**config.mk**
```make
export PLATFORM = asap7
export DESIGN_NAME = dmem_arbiter
export DESIGN_NICKNAME = d
export VERILOG_FILES = /design/src/rtl/dmem_arbiter.sv
export SDC_FILE = /design/constraint.sdc
export NUM_CORES = 1
export LEC_CHECK = 0
export BUFFER_PORTS_ARGS = -buffer_cell BUFx2_ASAP7_75t_R
export CAP_MARGIN = 20
export CORE_MARGIN = 0.75
export CORE_UTILIZATION = 50
export CORNER = BC
export DETAILED_ROUTE_END_ITERATION = 10
export PLACE_DENSITY_LB_ADDON = 0.12
export SLEW_MARGIN = 20
export SYNTH_ARGS = -nofsm -noshare
export SYNTH_HDL_FRONTEND = slang
export SYNTH_SLANG_ARGS = --single-unit
```
**constraint.sdc**
```tcl
# times in ps, capacitances in fF
create_clock -name clk -period 1033 [get_ports clk]
set_clock_uncertainty 20 [all_clocks]
set_input_delay 103.3 -clock clk [delete_from_list [all_inputs] [get_ports clk]]
set_output_delay 103.3 -clock clk [all_outputs]
set_load 0.5 [all_outputs]
```
**src/rtl/dmem_arbiter.sv**
```systemverilog
// dmem_arbiter: two-port arbiter and access sequencer for the byte-enabled data memory.
// Latency: gnt (combinational) in cycle N, memory access in N+1, rvalid in N+2.
// Backpressure: requesters hold req until gnt; one access per 2 cycles when back-to-back.
module dmem_arbiter #(
   parameter int MEM_WORDS  = 512,
   parameter bit FIXED_PRIO = 1'b0
) (
   input  logic        clk,
   input  logic        reset,
   input  logic        req0,
   input  logic        req1,
   input  logic        we0,
   input  logic        we1,
   input  logic [31:0] addr0,
   input  logic [31:0] addr1,
   input  logic [31:0] wdata0,
   input  logic [31:0] wdata1,
   input  logic [1:0]  size0,
   input  logic [1:0]  size1,
   input  logic        sgn0,
   input  logic        sgn1,
   output logic        gnt0,
   output logic        gnt1,
   output logic        rvalid0,
   output logic        rvalid1,
   output logic [31:0] rdata,
   output logic        rerr,
   output logic        mem_we,
   output logic [31:0] mem_a,
   output logic [31:0] mem_wd,
   output logic [3:0]  mem_byteen,
   input  logic [31:0] mem_rd
);

   typedef enum logic [1:0] {
      IDLE   = 2'd0,
      ACCESS = 2'd1,
      RESP   = 2'd2
   } state_t;

   state_t      state;
   state_t      state_nxt;

   logic        owner;
   logic        last_grant;
   logic        reg_we;
   logic        reg_err;
   logic [31:0] reg_addr;
   logic [31:0] reg_wdata;
   logic [3:0]  reg_byteen;

   logic        arb_phase;
   logic        any_req;
   logic        sel1;
   logic        sel_we;
   logic        sel_sgn;
   logic [31:0] sel_addr;
   logic [31:0] sel_wdata;
   logic [1:0]  sel_size;
   logic        sel_err;
   logic [3:0]  sel_byteen;

   // Arbitration is only possible when no access is being performed.
   assign arb_phase = (state == IDLE) || (state == RESP);
   assign any_req   = req0 | req1;

   // Winner selection: lone requester wins; on contention fixed priority or alternate.
   always_comb begin
      sel1 = 1'b0;
      if (req1 && !req0) begin
         sel1 = 1'b1;
      end else if (req1 && req0 && !FIXED_PRIO && (last_grant == 1'b0)) begin
         sel1 = 1'b1;
      end
   end

   // Winning request fields, error check and ByteEn encoding (captured at grant).
   always_comb begin
      sel_we    = sel1 ? we1    : we0;
      sel_sgn   = sel1 ? sgn1   : sgn0;
      sel_addr  = sel1 ? addr1  : addr0;
      sel_wdata = sel1 ? wdata1 : wdata0;
      sel_size  = sel1 ? size1  : size0;
      sel_err   = (sel_size == 2'b11)
                | ((sel_size == 2'b01) && sel_addr[0])
                | ((sel_size == 2'b10) && (sel_addr[1:0] != 2'b00))
                | ({2'b00, sel_addr[31:2]} >= 32'(MEM_WORDS));
      sel_byteen = 4'b0000;
      if (!sel_err) begin
         case (sel_size)
            2'b00:   sel_byteen = (sel_sgn && !sel_we) ? 4'b1001 : 4'b0001;
            2'b01:   sel_byteen = (sel_sgn && !sel_we) ? 4'b1011 : 4'b0011;
            2'b10:   sel_byteen = 4'b1111;
            default: sel_byteen = 4'b0000;
         endcase
      end
   end

   // State register; reset aborts any in-flight access immediately.
   always_ff @(posedge clk or posedge reset) begin
      if (reset) begin
         state <= IDLE;
      end else begin
         state <= state_nxt;
      end
   end

   // Next-state logic: every grant leads to one ACCESS then one RESP cycle.
   always_comb begin
      state_nxt = state;
      case (state)
         IDLE:    if (any_req) state_nxt = ACCESS;
         ACCESS:  state_nxt = RESP;
         RESP:    state_nxt = any_req ? ACCESS : IDLE;
         default: state_nxt = IDLE;
      endcase
   end

   // Output decode: grant pulse, single-cycle write strobe and response valid.
   always_comb begin
      gnt0    = 1'b0;
      gnt1    = 1'b0;
      mem_we  = 1'b0;
      rvalid0 = 1'b0;
      rvalid1 = 1'b0;
      if (arb_phase && any_req && !reset) begin
         gnt0 = !sel1;
         gnt1 = sel1;
      end
      if (state == ACCESS) begin
         mem_we = reg_we & ~reg_err;
      end
      if (state == RESP) begin
         rvalid0 = !owner;
         rvalid1 = owner;
      end
   end

   // Capture the granted request; memory-side outputs hold between accesses.
   always_ff @(posedge clk or posedge reset) begin
      if (reset) begin
         owner      <= 1'b0;
         last_grant <= 1'b1;
         reg_we     <= 1'b0;
         reg_err    <= 1'b0;
         reg_addr   <= 32'h0;
         reg_wdata  <= 32'h0;
         reg_byteen <= 4'b0000;
      end else if (arb_phase && any_req) begin
         owner      <= sel1;
         last_grant <= sel1;
         reg_we     <= sel_we;
         reg_err    <= sel_err;
         reg_addr   <= sel_addr;
         reg_wdata  <= sel_wdata;
         reg_byteen <= sel_byteen;
      end
   end

   // Latch the response at the end of ACCESS; it holds until the next access.
   always_ff @(posedge clk or posedge reset) begin
      if (reset) begin
         rdata <= 32'h0;
         rerr  <= 1'b0;
      end else if (state == ACCESS) begin
         rdata <= (reg_we | reg_err) ? 32'h0 : mem_rd;
         rerr  <= reg_err;
      end
   end

   assign mem_a      = reg_addr;
   assign mem_wd     = reg_wdata;
   assign mem_byteen = reg_byteen;

endmodule

```
# Word level (Yosys, flattened, before mapping)
# Cells that the tools add are included.
# classes
n_lt_le_gt_ge	1
n_eq_ne	6
mux	20
bitwise_logic	8
n_reduce_logical	17
# op_table
operator	n
$mux W32	3
$ge A30 B10 Y1 const B	1
$mux W4	3
$pmux W4 S3	1
$mux W1	10
$logic_and A1 B1 Y1	8
$eq A2 B2 Y1 const B	3
$pmux W2 S3	1
$logic_not A1 Y1	5
$or A1 B1 Y1	5
$eq A2 B1 Y1 const B	2
$logic_not A2 Y1	2
$mux W2	2
$ne A2 B2 Y1 const B	1
$not A1 Y1	2
$reduce_bool A2 Y1	1
$and A1 B1 Y1	1
$logic_or A1 B1 Y1	1
# totals
ff_bits	107
output_inout_bits	106
word_cells	62

# Depth between registers and ports, before layout
# logic_depth
ltp_word	11
depth_mapped	8

# Worst setup path before layout
# OpenSTA, ideal clock, no wires.
# synth_timing
path_type	input -> output
startpoint	input port reset
endpoint	output port gnt0
arrival_ps	387.1
required_ps	909.7
slack_ps	522.6
stages	2
cell_sequence	INVx1 -> AND3x1
# synth_between
elab_chain_cells	3
# synth_lines
item	line	text
from (decl)	9	input logic reset,
$logic_not A1 Y1 (no source line)	n/a	
$logic_and A1 B1 Y1	126	if (arb_phase && any_req && !reset) begin
$mux W1	126	
to (decl)	22	output logic gnt0,
# Every way passes these cells.

# Final worst setup path
# layout_timing
startpoint	input port req1
endpoint	output port gnt0
# layout_between
elab_chain_cells	6
word_cells_on_any_way	10
cone_classes	3 x mux; 1 x bitwise; 6 x reduce/logical
# layout_lines
item	line	text
from (decl)	11	input logic req1,
$logic_and A1 B1 Y1 (2 in a row)	72	end else if (req1 && req0 && !FIXED_PRIO && (last_grant == 1'b0)) begin
$mux W1	72	
$mux W1	70	if (req1 && !req0) begin
$logic_not A1 Y1	127	gnt0 = !sel1;
$mux W1 (*)	126	
# Every way passes the cells marked *; elsewhere a longest branch is shown, timed or not.

==> results.ini <==
[sta]
tns_ps = 0
finalHoldViolCount = 0
fin_crit_sh_pct = 37.8
relSlewSlack_pct = 43.1
drv_slew = 0
timing.fmax_mhz = 2560
min_period_ps = 391
tightest_slew_ps = 182
finalSetupViolCount = 0
rsz0062_at_grt = no

[layout]
design_area_sq_um = 109
drive_gt1_share_pct = 39.1
multi_input_area_sq_um = 30.7
mostFrequentLayoutCells = BUFx2, INVx1, DFFASRHQNx1, TIEHIx1, OA211x2
layout_commonest_cell = BUFx2
regArea_sq_um = 40.6
fin_nets = 1138
area_growth_pct = 32.4
fillers = 958
n_antenna_cell = 0

[routing]
final_antenna_net_count = 0
routed_wl_mm = 1.97
drc = 0
vias = 6918
first_pass_iters = 4
wl_per_cell_um = 1.85
drtIter0Drc = 225
viasPerCell = 6.50

[logic_synthesis]
ys_warn_count = 1
syn_area_per_cell_sq_um = 0.135
ys_types = 28
async_flop_share_pct = 100
yosysTopAreaCell = DFFASRHQNx1
synthFlopType = DFFASRHQNx1
seq_area_frac_synth_pct = 49.4
yosysTopAreaCellShare_pct = 49.4
synth_seq_cells = 107
syn_inst = 608
synthTopCellsByArea = DFFASRHQNx1, OA211x2, AOI21x1, INVx1, NAND2x1
netlist_area_sq_um = 82.1

[worst_hold_path]
hold_depth = 1
worstHoldStart = reg_err$_DFFE_PP0P_
worstHoldEndpoint = reg_err$_DFFE_PP0P_
hp-class = reg2reg

[setup_path]
crit_path_frequent_cell = BUFx2
cp-start-kind = input pin
worst-path-buf-inv = 4
crit_chain = BUFx2 > OAI21x1 > BUFx6f > INVx1 > AND3x1 > BUFx2
worst_r2r_startpoint = state[0]$_DFFE_PP0P_
arrival_ps = 268
critPathTopFamily = buffers and inverters
path_class = in2out
reg2reg_depth = 6
worstPathRequired_ps = 910
worst_path_max_delay_cell = BUFx6f
critPathCaptureType = primary output
ff2ff_setup_slack_ps = 693
path_max_fanout = 66
cpPeakStageDelay_ps = 43
worstReg2RegEnd = mem_wd[7]$_DFFE_PP0P_

[clock_tree]
cts_setup_buffers = 0
cts_tree = built
clkTransAtPathRegs_ps = 21
insertion_delay_ps = 49
cts_resized = 0
cts_buffers = 9
cts.path.max_buffers = 2
cts_num_sinks = 107
cts_root_buffer = BUFx4
hold_buffers = 0
htreeDepth = 3

[grt]
first_global_vias = 6373
track_usage_pct = 11.8
grt-ovfl-total = 0
grt_pass1_wl_mm = 3.14
grt_max_degree = 116

[status]
status = finished, final reports clean

[placed_design]
gp_congestion = 0.572
hpwl_mm = 1.46
post_dp_cell_area_sq_um = 107
port_buffers = 277

[floorplan]
die_y_um = 14.3
core_area_sq_um = 162
rows = 47
die_x_um = 14.3
initial_core_util_pct = 50.6
ioPinCount = 278
dieArea_sq_um = 205

[power]
power.density_mw_per_mm2 = 3540
max-vdd-ir-drop_v = 0.00104
power.leakage_nw = 50.1

[flow_run]
maxCapViolCount = 0

-- sequential cells by signal, summed over array words and instances (netlist names) --
| signal | flops |
|---|---|
| owner | 1 |
| rerr | 1 |
| mem_byteen | 4 |
| mem_a | 32 |
| rdata | 32 |
| state | 2 |
| reg_err | 1 |
| mem_wd | 32 |
| reg_we | 1 |
| last_grant | 1 |
-- final cells by class --
class / count / area share, %
Clock buffer: 13 / 1.21
Clock inverter: 2 / 0.134
Inverter: 173 / 7.00
Multi-Input combinational cell: 286 / 28.2
Sequential cell: 107 / 37.3
Tap cell: 94 / 2.52
Tie cell: 107 / 4.30
Timing Repair Buffer: 282 / 19.3
-- cell usage after synthesis, types with 2 or more instances --
cell / number
AO22x2: 2
DFFASRHQNx1: 107
INVx1: 172
AOI211x1: 2
OA21x2: 6
BUFx3: 7
AO22x1: 2
OAI21x1: 4
AO32x1: 32
BUFx2: 32
AOI21x1: 65
OR4x1: 8
OR3x1: 9
AO21x1: 7
AND3x1: 7
OA211x2: 68
NOR2x1: 2
NAND2x1: 66
-- where the power goes --
| group | internal, W | switching (W) |
|---|---|---|
| clock | 0.0000300 | 0.0000487 |
| sequential | 0.000153 | 0.0000240 |
| combinational | 0.0000655 | 0.0000638 |
| total | 0.000248 | 0.000136 |
-- through the flow --
stage	utilization (%)	worst slack (ps)	hold WS, ps	power, W	cells
after floorplan	-	523	16.9	0.000262	714
after global placement	65.9	635	19.0	0.000308	1048
after detailed placement	65.9	634	19.2	0.000309	1048
after CTS	66.8	641	19.3	0.000386	1063
after global routing	67.0	629	20.2	0.000399	1064
final	67.0	642	19.4	0.000385	1064
-- cells by family after synthesis --
family | count (synthesis) | share of synthesized area (%)
buffers and inverters | 214 | 13.2
AO/OA/AOI/OAI | 189 | 26.7
flip-flops | 107 | 49.4
AND/OR/NAND/NOR | 96 | 10.5
XOR/XNOR | 1 | 0.195
other | 1 | 0.0533
-- per-layer routing --
layer  global-route usage [%]  routed length [um]  up-vias
M1                          -                   -     2583
M2                       28.3                 692     3587
M3                       20.7                 860      587
M4                       4.11                 282      161
M5                       5.52                 136        0
M6                          0                   0        0
M7                          0                   0        -
-- worst max path at each step --
stage | startpoint | cells after the start | endpoint
2_1_floorplan | reset | 2 | gnt0
3_3_place_gp | req0 | 8 | mem_byteen[3]$_DFFE_PP0P_
3_5_place_dp | req0 | 8 | mem_byteen[3]$_DFFE_PP0P_
4_1_cts | state[0]$_DFFE_PP0P_ | 5 | gnt0
5_1_grt | state[0]$_DFFE_PP0P_ | 5 | gnt0
6_report | req1 | 6 | gnt0
No activity file was read; power rests on OpenSTA's default activity.
